`src/rtl/pipe_dut.sv`:
```
// rtl/pipe_dut.sv - DEPTH-stage valid/ready pipeline with bubble collapse
// Optional beat statistics counters are enabled by defining PIPE_DUT_STATS_EN.
module pipe_dut #(
  parameter int DATA_WIDTH = 8,
  parameter int DEPTH      = 4,
  localparam int CNT_W     = $clog2(DEPTH + 1)
) (
  input  logic                  clk,
  input  logic                  rst_n,
  input  logic                  flush,
  input  logic                  rx_en,
  input  logic [DATA_WIDTH-1:0] rx_data,
  output logic                  rx_rdy,
  output logic                  tx_en,
  output logic [DATA_WIDTH-1:0] tx_data,
  input  logic                  tx_rdy,
  output logic [CNT_W-1:0]      occupancy
`ifdef PIPE_DUT_STATS_EN
  ,
  output logic [15:0]           stat_in,
  output logic [15:0]           stat_out,
  output logic [15:0]           stat_drop
`endif
);

  logic [DEPTH-1:0]      r_v;
  logic [DATA_WIDTH-1:0] r_d [DEPTH];
  logic [CNT_W-1:0]      r_occ;
  logic [DEPTH-1:0]      w_adv;
  logic                  w_rx_rdy;
  logic                  w_in;
  logic                  w_out;

  // A stage may load when it is empty or when the stage after it is moving.
  always_comb begin : adv_chain
    logic acc;
    acc   = tx_rdy;
    w_adv = '0;
    for (int i = DEPTH - 1; i >= 0; i--) begin
      acc      = !r_v[i] || acc;
      w_adv[i] = acc;
    end
  end

  assign w_rx_rdy  = w_adv[0] && !flush;
  assign w_in      = rx_en && w_rx_rdy;
  assign w_out     = r_v[DEPTH-1] && tx_rdy;

  assign rx_rdy    = w_rx_rdy;
  assign tx_en     = r_v[DEPTH-1];
  assign tx_data   = r_d[DEPTH-1];
  assign occupancy = r_occ;

  always_ff @(posedge clk) begin
    if (!rst_n) begin
      r_v <= '0;
      for (int i = 0; i < DEPTH; i++) r_d[i] <= '0;
    end else if (flush) begin
      r_v <= '0;
    end else begin
      if (w_adv[0]) begin
        r_v[0] <= rx_en;
        r_d[0] <= rx_data;
      end
      for (int i = 1; i < DEPTH; i++) begin
        if (w_adv[i]) begin
          r_v[i] <= r_v[i-1];
          r_d[i] <= r_d[i-1];
        end
      end
    end
  end

  always_ff @(posedge clk) begin
    if (!rst_n)     r_occ <= '0;
    else if (flush) r_occ <= '0;
    else            r_occ <= r_occ + CNT_W'(w_in) - CNT_W'(w_out);
  end

`ifdef PIPE_DUT_STATS_EN
  logic [15:0]      r_stat_in;
  logic [15:0]      r_stat_out;
  logic [15:0]      r_stat_drop;
  logic [CNT_W-1:0] w_drop_amt;
  logic [16:0]      w_drop_sum;

  // A beat delivered in the flush cycle is not counted as dropped.
  assign w_drop_amt = r_occ - CNT_W'(w_out);
  assign w_drop_sum = {1'b0, r_stat_drop} + 17'(w_drop_amt);

  always_ff @(posedge clk) begin
    if (!rst_n) begin
      r_stat_in   <= '0;
      r_stat_out  <= '0;
      r_stat_drop <= '0;
    end else begin
      if (w_in && r_stat_in != 16'hFFFF)   r_stat_in  <= r_stat_in + 16'd1;
      if (w_out && r_stat_out != 16'hFFFF) r_stat_out <= r_stat_out + 16'd1;
      if (flush) r_stat_drop <= w_drop_sum[16] ? 16'hFFFF : w_drop_sum[15:0];
    end
  end

  assign stat_in   = r_stat_in;
  assign stat_out  = r_stat_out;
  assign stat_drop = r_stat_drop;
`endif

endmodule

```
`config.mk`:
```
export PLATFORM = ihp-sg13g2
export DESIGN_NAME = pipe_dut
export DESIGN_NICKNAME = d
export VERILOG_FILES = /design/src/rtl/pipe_dut.sv
export SDC_FILE = /design/constraint.sdc
export NUM_CORES = 1
export LEC_CHECK = 0
export BUFFER_PORTS_ARGS = -buffer_cell sg13g2_buf_4
export CORE_UTILIZATION = 60
export DETAILED_ROUTE_END_ITERATION = 7
export GPL_ROUTABILITY_DRIVEN = 1
export HOLD_SLACK_MARGIN = 0.08
export PLACE_DENSITY = 0.95
export SETUP_SLACK_MARGIN = 0.1
export SYNTH_ARGS = -nofsm -noshare
export SYNTH_HDL_FRONTEND = slang
export SYNTH_SLANG_ARGS = --single-unit
export TNS_END_PERCENT = 50
```
`constraint.sdc`:
```
create_clock -name clk -period 2.5 [get_ports clk]
set_clock_uncertainty 0.05 [all_clocks]
set_input_delay 0.5 -clock clk [delete_from_list [all_inputs] [get_ports clk]]
set_output_delay 0.5 -clock clk [all_outputs]
set_load 0.05 [all_outputs]
```
== Yosys cells after proc, flatten, opt, wreduce, memory -nomap -nowiden ==
Memories as Yosys holds them, arrays and structs flattened.
Cells that the tools add are included.
Widths: inputs -> output; s select.

* Flip-flop bits (word level): 7
* Memory bits (writable): 32
* Input port bits: 13
* Output and inout port bits: 13
* Memories kept: 1

{| class="wikitable"
|+ Memories
! memory !! depth !! bits a word !! read ports !! clocked after Yosys merged registers in !! write ports !! line !! source
|-
| r_d || 4 || 8 || 4 || 0 || 4 || 27 || <nowiki>logic [DATA_WIDTH-1:0] r_d [DEPTH];</nowiki>
|}

* $add $sub $neg: 2
* Muxes and demuxes: 21
* Bitwise operators: 5
* Reduce and logical (&&, ||, !) cells: 13

{| class="wikitable"
|+ Operators by type and width
! operator !! number
|-
| $mux 8 || 4
|-
| $mux 1 || 17
|-
| $logic_not 1->1 || 5
|-
| $logic_or 1x1->1 || 4
|-
| $or 1x1->1 || 4
|-
| $add 3x1->3 || 1
|-
| $logic_and 1x1->1 || 3
|-
| $sub 3x1->3 || 1
|-
| $reduce_or 2->1 || 1
|-
| $not 1->1 || 1
|}

== Longest topological paths before layout ==
Gate-level depths: netlist of run 1.

* Word-level depth: 10
* Depth in mapped cells: 7

== Least setup slack after synthesis of run 1 ==
No wires, ideal clock.

* Path type: input to output
* Start point: input port tx_rdy
* End point: output port rx_rdy
* Arrival time: 1062 ps
* Slack: 888 ps
* Stages on the path: 4
* Buffers on the path: 1
* Cell sequence: nor2b_2 > and3_1 > buf_8 > nor2_1

* Longest elaborated chain between the ends: 5

{| class="wikitable"
|+ Ends and longest elaborated chain
! what !! line !! source
|-
| start, declared || 16 || <nowiki>input logic tx_rdy,</nowiki>
|-
| $logic_or 1x1->1 (4 in a row) || 40 || <nowiki>acc = !r_v[i] || acc;</nowiki>
|-
| $logic_and 1x1->1 || 45 || <nowiki>assign w_rx_rdy = w_adv[0] && !flush;</nowiki>
|-
| end, declared || 13 || <nowiki>output logic rx_rdy,</nowiki>
|}

No other way between the ends.

== Final worst setup path of run 1 ==
Same ends and word-level chain as after synthesis.

==> metrics.txt, run 1 <==
status finished, final reports clean; initial DRC count 95; clock tree root buffer cell buf_4; Required @ worst endpoint 1950 ps; Slew Limit Headroom 90.0%; Avg Cell Area, Syn 17.7 um^2; Ys Warns 1; #FFs+latches synth 39; # fillers 249; Layout Area Growth over Synthesis 18.6%; worst vdd ir between 5 and 6 mV; Synth cell types 29; via count 1358; Final Max Tran Viols 0; crit path time final ~1600 ps; # resized after CTS 0; Tapcells 0; CP max stage cell and3_1; grt total ovfl 0; die area between 0.01 and 0.015 mm^2; final WL 4940 um; # setup viols final 0; CTS tree built; hold buffers post-CTS 0; Yosys top cell area share 55.3%; Num CTS Buffers 9; crit path DAT roughly 1100 ps; slowest cell delay on critical path between 200 and 250 ps; CP cell instances buf_4, nor2b_2, and3_1, nor2_1, buf_4; die width roughly 110 um; GP Congestion 0.479; hpwl dp 3950 um; Crit path top cell by count buf_4; fin crit share 64.9%; ANT nets after route 0; Core Region between 0.005 and 0.006 mm^2; WP buf/inv 2; # nets final 277; Hold Crit Class flop to flop; TritonCTS Sinks 39; Max Clk Rate 0.616 GHz; Leak 0.101 uW; Setup Buffers After CTS 0; share of cells above drive strength 1 14.8%; CP Max Fanout 7; diodes inserted 0; mapped cell area 0.00346 mm^2; final core occ between 70% and 80%; # IOs 26; PnR worst setup slack between 800 and 900 ps; largest net degree at the start of global routing 9; Synth area leaders dfrbpq_1, o21ai_1, mux2_1; critical path capture point type primary output; worst slack, placed 883 ps; DRC Markers 0; pins over their fanout limit 0; Row Count 19; Crit Path Class input pin to primary output; Die H 111 um; Max-Cap Viols 0; Starting Density 63.9%; vias in the first global route around 1400; initial antenna violation count 0; crit path launch type input pin; Top FF cell, synth dfrbpq_1; setup_tns 0 ps; first-pass GRT wire length 8340 um; clk slew on worst S/H paths about 40 ps; Skew-Pair Late Insertion Delay approximately 220 ps; Seq/Total Area, Yosys 55.3%; GRT Total Usage 6.22%; cell family with most CP delay simple AND/OR/NAND/NOR gates; WHS 232 ps; routed len/inst roughly 19 um; final hold vios 0; Mapped Cells roughly 200; PwrDens 291 mW/mm^2; Clock Path Buffers 2; First-pass DRT Iterations 4; Buffers on Ports 25; H-tree depth 3; largest area contributor in the netlist dfrbpq_1; worst slew pin tran approximately 250 ps; RSZ-0062 raised after global routing false; DR vias/cell 5.16
==> worst reg2reg max path, delay by kind of cell, from the launching register on <==
family                 cells  stage delay (ps)
AO/OA/AOI/OAI              1               60
flip-flops                 1              220
buffers and inverters      2              320
AND/OR/NAND/NOR            3              460
==> layout make-up <==
| type | instances | area, um^2 | area share, % |
|---|---|---|---|
| clock inverters | 1 | 5.44 | 0.133 |
| tie cells | 39 | 283 | 6.90 |
| inverters | 12 | 65.3 | 1.59 |
| repair buffers | 39 | 464 | 11.3 |
| flip-flops and latches | 39 | 1910 | 46.6 |
| clock buffers | 9 | 131 | 3.19 |
| multi-input cells | 124 | 1240 | 30.3 |
==> registers in the layout, summed over array words and instances, names as in the netlist <==
| register | flops |
|---|---|
| r_d | 32 |
| r_v | 4 |
| occupancy | 3 |
==> power by group <==
| group | internal [uW] | switching (uW) | total [uW] |
|---|---|---|---|
| sequential | 864 | 5.53 | 870 |
| clock | 133 | 125 | 258 |
| combinational | 27.3 | 37.9 | 65.3 |
| total | 1020 | 169 | 1190 |
==> metal layers <==
layer,vias to the layer above,wire [um],GRT usage [%]
Metal5,-,0,0
Metal4,0,70,0
Metal3,14,1970,8.27
Metal2,560,2900,17.9
Metal1,784,-,-
==> synth_stat cells (2+ instances only) <==
| cell type | number |
|---|---|
| dfrbpq_1 | 39 |
| o21ai_1 | 24 |
| nand2_1 | 20 |
| nor2_1 | 16 |
| a21oi_1 | 13 |
| inv_1 | 12 |
| buf_1 | 11 |
| nand3_1 | 10 |
| nand3b_1 | 10 |
| mux2_1 | 8 |
| buf_4 | 4 |
| buf_8 | 4 |
| and3_1 | 3 |
| and4_1 | 2 |
| nand2b_1 | 2 |
| nor2b_2 | 2 |
| nor3_1 | 2 |
| or4_1 | 2 |
==> path summary, 6_finish.rpt <==
check | startpoint | endpoint | slack (ps) | depth (start not counted)
worst max-delay path | tx_rdy | rx_rdy | 880 | 5
worst min-delay path | r_d[0][4] | r_d[0][12] | 230 | 2
worst max register to register | r_v[3] | r_d[0][29] | 1260 | 6
worst min register to register | r_d[0][4] | r_d[0][12] | 230 | 2
==> metrics by stage <==
| step | instance area, um^2 | cells | total power [uW] |
|---|---|---|---|
| finish | 4100 | 263 | 1190 |
| global route | 4100 | 263 | 1240 |
| CTS | 4100 | 263 | 1200 |
| detailed placement | 3960 | 253 | 943 |
| global placement | 3960 | 253 | 940 |
| floorplan | 3730 | 233 | 925 |
==> logic make-up (layout without fill, tap and decap cells) <==
kind of cell | Yosys count | count (layout) | share of synthesized area (%)
flip-flops | 39 | 39 | 55.3
other | 1 | 39 | 0.210
buffers and inverters | 31 | 61 | 8.61
XOR/XNOR | 1 | 1 | 0.420
AO/OA/AOI/OAI | 40 | 40 | 10.9
AND/OR/NAND/NOR | 75 | 75 | 20.4
multiplexers | 8 | 8 | 4.20
==> layout by cell type, fill, tap and decap left out, types with 2 or more instances in the layout <==
master,count
nand2_1,20
nand3_1,10
buf_4,34
and4_1,2
a21oi_1,13
nor3_1,2
mux2_1,8
nand3b_1,10
nand2b_1,2
and3_1,3
tiehi,39
nor2b_2,2
nor2_1,16
or4_1,2
o21ai_1,24
buf_1,14
dfrbpq_1,39
inv_1,13
No activity file was read; power rests on OpenSTA's default activity.
==> run 2: changes to the inputs <==
--- a/config.mk
+++ b/config.mk
@@ -6,11 +6,11 @@
 export NUM_CORES = 1
 export LEC_CHECK = 0
 export BUFFER_PORTS_ARGS = -buffer_cell sg13g2_buf_4
-export CORE_UTILIZATION = 60
+export CORE_UTILIZATION = 57
 export DETAILED_ROUTE_END_ITERATION = 7
 export GPL_ROUTABILITY_DRIVEN = 1
 export HOLD_SLACK_MARGIN = 0.08
-export PLACE_DENSITY = 0.95
+export PLACE_DENSITY = 0.91
 export SETUP_SLACK_MARGIN = 0.1
 export SYNTH_ARGS = -nofsm -noshare
 export SYNTH_HDL_FRONTEND = slang
==> constraint.sdc (replaced) <==
create_clock -name clk -period 1.7 [get_ports clk]
set_clock_uncertainty 0.05 [all_clocks]
set_input_delay 0.34 -clock clk [delete_from_list [all_inputs] [get_ports clk]]
set_output_delay 0.34 -clock clk [all_outputs]
set_load 0.05 [all_outputs]
==> run 2 against run 1 <==
Via count is 1.2% higher. Total power grew 48%. Cell count is 0.38% higher. Final area is 0.18% higher. Sequential power up 47%. Combinational power grew 46%. Sequential cell count stayed put. Sequential share of layout area is 0.082 points lower. Routed wire length is 1.5% lower. Global-route usage shrank 0.074 points. Largest power group unchanged.
==> metrics.txt, run 2 (synthesis results as in run 1) <==
RSZ-0062 raised after global routing false; Slew Limit Headroom 90.1% (about the same); Internal 1510 uW (+47%); Reg power frac 72.6% (-0.3 points); GP Congestion 0.480 (+0.33%); critical path capture point type primary output; Starting Density 59.2% (-4.7 points); GRT Total Usage 6.15% (-0.074 points); Crit Path Class flop to primary output; die area 0.0127 mm^2 (+3.6%); share of cells above drive strength 1 14.8% (-0.056 points); switching share of power 14.4% (+0.31 points); status finished, final reports clean; final instance area 0.00411 mm^2 (+0.18%); Top reg by flops r_d; Die H 113 um (+1.8%); vias in the first global route 1461 (+5.5%); initial DRC count 83 (-13%); diodes inserted 0 (unchanged); Clock Path Buffers 2 (unchanged); pins over their fanout limit 0 (unchanged); area of the multi-input gates 0.00124 mm^2 (unchanged); Buffers on Ports 25 (unchanged); largest net degree at the start of global routing 9 (unchanged); hpwl dp 3910 um (-1.1%); Final Max Tran Viols 0 (unchanged); via count 1374 (+1.2%); max FFs per register 32 (unchanged); First-pass DRT Iterations 4 (unchanged); final WL 4870 um (-1.5%); Max-Cap Viols 0 (unchanged); initial antenna violation count 0 (unchanged); grt total ovfl 0 (unchanged); H-tree depth 3 (unchanged); CTS tree built; # resized after CTS 0 (unchanged); clk slew on worst S/H paths 40 ps (about the same); Num CTS Buffers 9 (unchanged); Hold Crit Class flop to flop; clock tree root buffer cell buf_4; most frequent cells in the layout dfrbpq_1, tiehi, buf_4; WP buf/inv 1 (-1); worst slew pin tran 248 ps (-2.06 ps); # setup viols final 0 (unchanged); TritonCTS Sinks 39 (unchanged); fin crit share between 80% and 90%; DRC Markers 0 (unchanged); crit path time final 1370 ps; Max Clk Rate about 0.73 GHz; # nets final 278 (+0.36%); slowest cell delay on critical path 210 ps (about the same); Leak 0.131 uW (+29%); Required @ worst endpoint 1310 ps (-640 ps); # fillers 274 (+10%); final hold vios 0 (unchanged); CP Max Fanout 7 (unchanged); FF/Latch Area 0.00191 mm^2 (unchanged); setup_tns 0 ps (unchanged); placed inst area 0.00397 mm^2 (+0.18%); routed len/inst 18.4 um (-1.9%); DR vias/cell 5.20 (+0.79%); ANT nets after route 0 (unchanged); CP cell instances nor2b_2, and3_1, nor2_1, buf_4; Combinational Power Share 5.4% (about the same); hold buffers post-CTS 0 (unchanged); PwrDens 429 mW/mm^2 (+47%); Layout Area Growth over Synthesis 18.8%; crit path DAT 980 ps (-90 ps); first-pass GRT wire length 8370 um (+0.43%); clock power share 22.0% (+0.4 points); Core Region 0.00584 mm^2 (+7.9%); worst vdd ir 10.6 mV (+78%); CP max stage cell dfrbpq_1; # IOs 26 (unchanged); NetSw 254 uW (+51%); Skew-Pair Late Insertion Delay 220 ps (about the same); die width 113 um (+1.8%); Setup Buffers After CTS 0 (unchanged); Tapcells 0 (unchanged); Row Count 20 (+1); crit path launch type flop; cell family with most CP delay simple AND/OR/NAND/NOR gates
==> run 2: cell types whose count changed in the layout (fill, tap and decap cells not counted) <==
| cell | change |
|---|---|
| buf_1 | +1 |
==> run 2: area by class of cell <==
cell class	instances	share of cell area (%)
clock buffers	9	3.18
clock inverters	1	0.133
inverters	12	1.59
multi-input cells	124	30.2
flip-flops and latches	39	46.5
tie cells	39	6.89
repair buffers	40	11.5
==> run 2: final timing paths <==
check	cells after the start	to	slack, ps	from
setup reg to reg	5	occupancy[2]	510	r_v[3]
hold / removal	2	r_d[0][9]	240	r_d[0][1]
setup / recovery	4	rx_rdy	330	r_v[3]
hold reg to reg	2	r_d[0][9]	240	r_d[0][1]
==> run 2: worst min-delay path, delay by kind of cell (launching register included) <==
kind             cells  cell delay, ps
AND/OR/NAND/NOR      1              40
AO/OA/AOI/OAI        1              40
flip-flops           1             180
==> run 2: stage by stage <==
stage	setup slack [ps]	hold slack, ps	std cells	total power [uW]	utilization [%]
after floorplan	347	213	233	1360	-
after global placement	426	224	254	1380	68.0
after detailed placement	386	230	254	1390	68.0
after CTS	299	238	264	1780	70.3
after global routing	220	232	264	1830	70.3
final	326	236	264	1760	70.3
==> run 2: layer usage <==
metal | wire length [um] | global-route usage (%)
Metal5 | 0 | 0
Metal4 | 159 | 0
Metal3 | 2010 | 8.98
Metal2 | 2700 | 16.6
==> run 2: power by group through the flow <==
stage / Clock, uW / Combinational (uW) / Sequential [uW]
6_report: 387 / 95.5 / 1280
5_1_grt: 439 / 108 / 1280
4_1_cts: 406 / 94.6 / 1280
3_5_place_dp: 0 / 94.4 / 1290
2_1_floorplan: 0 / 68.1 / 1290
3_3_place_gp: 0 / 92.0 / 1290
==> run 3: changes to the inputs <==
--- a/config.mk
+++ b/config.mk
@@ -6,11 +6,11 @@
 export NUM_CORES = 1
 export LEC_CHECK = 0
 export BUFFER_PORTS_ARGS = -buffer_cell sg13g2_buf_4
-export CORE_UTILIZATION = 57
+export CORE_UTILIZATION = 51
 export DETAILED_ROUTE_END_ITERATION = 7
 export GPL_ROUTABILITY_DRIVEN = 1
 export HOLD_SLACK_MARGIN = 0.08
-export PLACE_DENSITY = 0.91
+export PLACE_DENSITY = 0.87
 export SETUP_SLACK_MARGIN = 0.1
 export SYNTH_ARGS = -nofsm -noshare
 export SYNTH_HDL_FRONTEND = slang
==> constraint.sdc (replaced) <==
create_clock -name clk -period 1.14 [get_ports clk]
set_clock_uncertainty 0.05 [all_clocks]
set_input_delay 0.228 -clock clk [delete_from_list [all_inputs] [get_ports clk]]
set_output_delay 0.228 -clock clk [all_outputs]
set_load 0.05 [all_outputs]
==> run 3 against run 2 <==
Non-clock buffer count is 12 higher. Critical endpoint unchanged. Critical path depth stayed put. Worst setup slack worse by 290 ps. Largest cell class unchanged. First-iteration DRC count is 3.6% lower.
==> metrics.txt, run 3 (synthesis results as in run 1) <==
Starting Density 53.4% (-5.8 points); switching share of power 14.5% (+0.035 points); Max Clk Rate 0.902 GHz; Clock Path Buffers 2 (unchanged); FF/Latch Area 0.00192 mm^2 (+0.29%); Metal4 Use GR 0% (unchanged); # fillers 305 (+11%); Metal3 wire len 2130 um (+5.9%); PwrDens 618 mW/mm^2 (+44%); Layout Area Growth over Synthesis 26.9%; vias in the first global route 1558 (+6.6%); cell family with most CP delay simple AND/OR/NAND/NOR gates; Metal4 wire len 141 um (-11%); CP cell instances and2_2, and3_2, nor2_2, buf_8; most frequent cells in the layout tiehi, dfrbpq_1, buf_4; Internal 2320 uW (+54%); crit path DAT 830 ps (-150 ps); max FFs per register 32 (unchanged); Die H 117 um (+3.9%); largest net degree at the start of global routing 9 (unchanged); pins over their fanout limit 0 (unchanged); Row Count 21 (+5.0%); CTS tree built; hold buffers post-CTS 0 (unchanged); Buffers on Ports 25 (unchanged); CP max stage cell dfrbpq_2; Required @ worst endpoint 860 ps (-450 ps); # setup viols final 0 (unchanged); diodes inserted 0 (unchanged); crit path launch type flop; GR peak layer Metal2; Combinational Power Share 5.9% (+0.5 points); Max-Cap Viols 0 (unchanged); H-tree depth 3 (unchanged); area of the multi-input gates 0.00126 mm^2 (+1.5%); DR vias/cell 5.25 (+0.84%); Worst R2R Setup Slack 60 ps (-450 ps); First-pass DRT Iterations 4 (unchanged); TritonCTS Sinks 39 (unchanged); Reg power frac 70.4% (-2.2 points); Hold Crit Class input pin to flop; worst slew pin tran 198 ps (-50.4 ps); status finished, final reports clean; final WL 5290 um (+8.7%); final hold vios 0 (unchanged); Tapcells 0 (unchanged); final core occ 67.7% (-2.6 points); first-pass GRT wire length 8600 um (+2.7%); Leak 0.159 uW (+22%); RSZ-0062 raised after global routing true; placed inst area 0.00400 mm^2 (+0.82%); grt total ovfl 0 (unchanged); Metal2 wire length 3020 um (+12%); # IOs 26 (unchanged); WP buf/inv 1 (unchanged); crit path time final 1110 ps; via count 1480 (+7.7%); GP Congestion 0.472 (-1.8%); routing usage on Metal2 14.6% (-2.0 points); slowest cell delay on critical path 200 ps (about the same); initial antenna violation count 0 (unchanged); Num CTS Buffers 9 (unchanged); commonest non-fill, non-tap cell in the layout tiehi; Top reg by flops r_d; worst vdd ir 3.96 mV (-63%); GRT Total Usage 5.58% (-0.57 points); # nets final 290 (+4.3%); Final Max Tran Viols 0 (unchanged); initial DRC count 80 (-3.6%); clk slew on worst S/H paths 40 ps (about the same); share of cells above drive strength 1 20.9% (+6.1 points); CP Max Fanout 3 (-4); critical path capture point type primary output; hpwl dp 3980 um (+1.8%); final instance area 0.00439 mm^2 (+6.8%); clock tree root buffer cell buf_4; GR Layer Usage Metal3 8.49% (-0.49 points); die width 117 um (+3.9%); setup_tns 0 ps (unchanged); Core Region 0.00648 mm^2 (+11%); ANT nets after route 0 (unchanged); Skew-Pair Late Insertion Delay 220 ps (about the same); fin crit share a little over nine tenths; NetSw 393 uW (+54%); Slew Limit Headroom 92.1% (+2.0 points); die area 0.0138 mm^2 (+8.1%); routed len/inst 18.8 um (+1.8%); Crit Path Class flop to primary output; DRC Markers 0 (unchanged); clock power share 23.7% (+1.7 points)
## run 3: final timing paths
path / startpoint / end / cells after the start
setup / recovery: r_v[2] / rx_rdy / 4
hold / removal: rx_data[4] / r_d[0][4] / 3
setup reg to reg: r_v[2] / occupancy[1] / 7
hold reg to reg: r_d[0][6] / r_d[0][14] / 2
## run 3: what timing repair did
item	CTS	global route
setup buffers	6	3
pin swaps	4	6
endpoints found under the setup margin	14	36
gates resized for setup	6	18
## run 3: final cells by class
| type | count | share of cell area, % |
|---|---|---|
| flip-flops and latches | 39 | 43.7 |
| tie cells | 39 | 6.45 |
| clock buffers | 15 | 3.97 |
| repair buffers | 52 | 15.6 |
| inverters | 12 | 1.49 |
| multi-input cells | 124 | 28.7 |
| clock inverters | 1 | 0.124 |
## run 3: through the flow
step	setup WS (ps)	instances	hold slack [ps]	total power, uW
floorplan	81.7	233	213	2030
global placement	13.7	257	220	2070
detailed placement	-31.7	257	224	2070
CTS	29.6	279	128	2720
global route	-23.0	282	121	2800
finish	31.8	282	136	2710
## run 3: metal layers
| layer | up-vias | part of all wire (%) |
|---|---|---|
| Metal3 | 42 | 40 |
| Metal2 | 624 | 57 |
| Metal5 | - | 0.17 |
| Metal1 | 810 | - |
| Metal4 | 4 | 2.7 |
## run 3: power by group through the flow
stage	sequential [uW]	combinational, uW	clock [uW]
2_1_floorplan	1930	102	0
3_3_place_gp	1930	140	0
3_5_place_dp	1930	143	0
4_1_cts	1910	146	668
5_1_grt	1910	178	720
6_report	1910	160	643
## run 3: worst reg2reg max path, stage by stage (launching register included)
cell and delay, ps:
dfrbpq_2 200, and2_2 120, buf_8 80, nand3_1 110, buf_2 130, buf_2 90, a22oi_1 90, or3_1 110
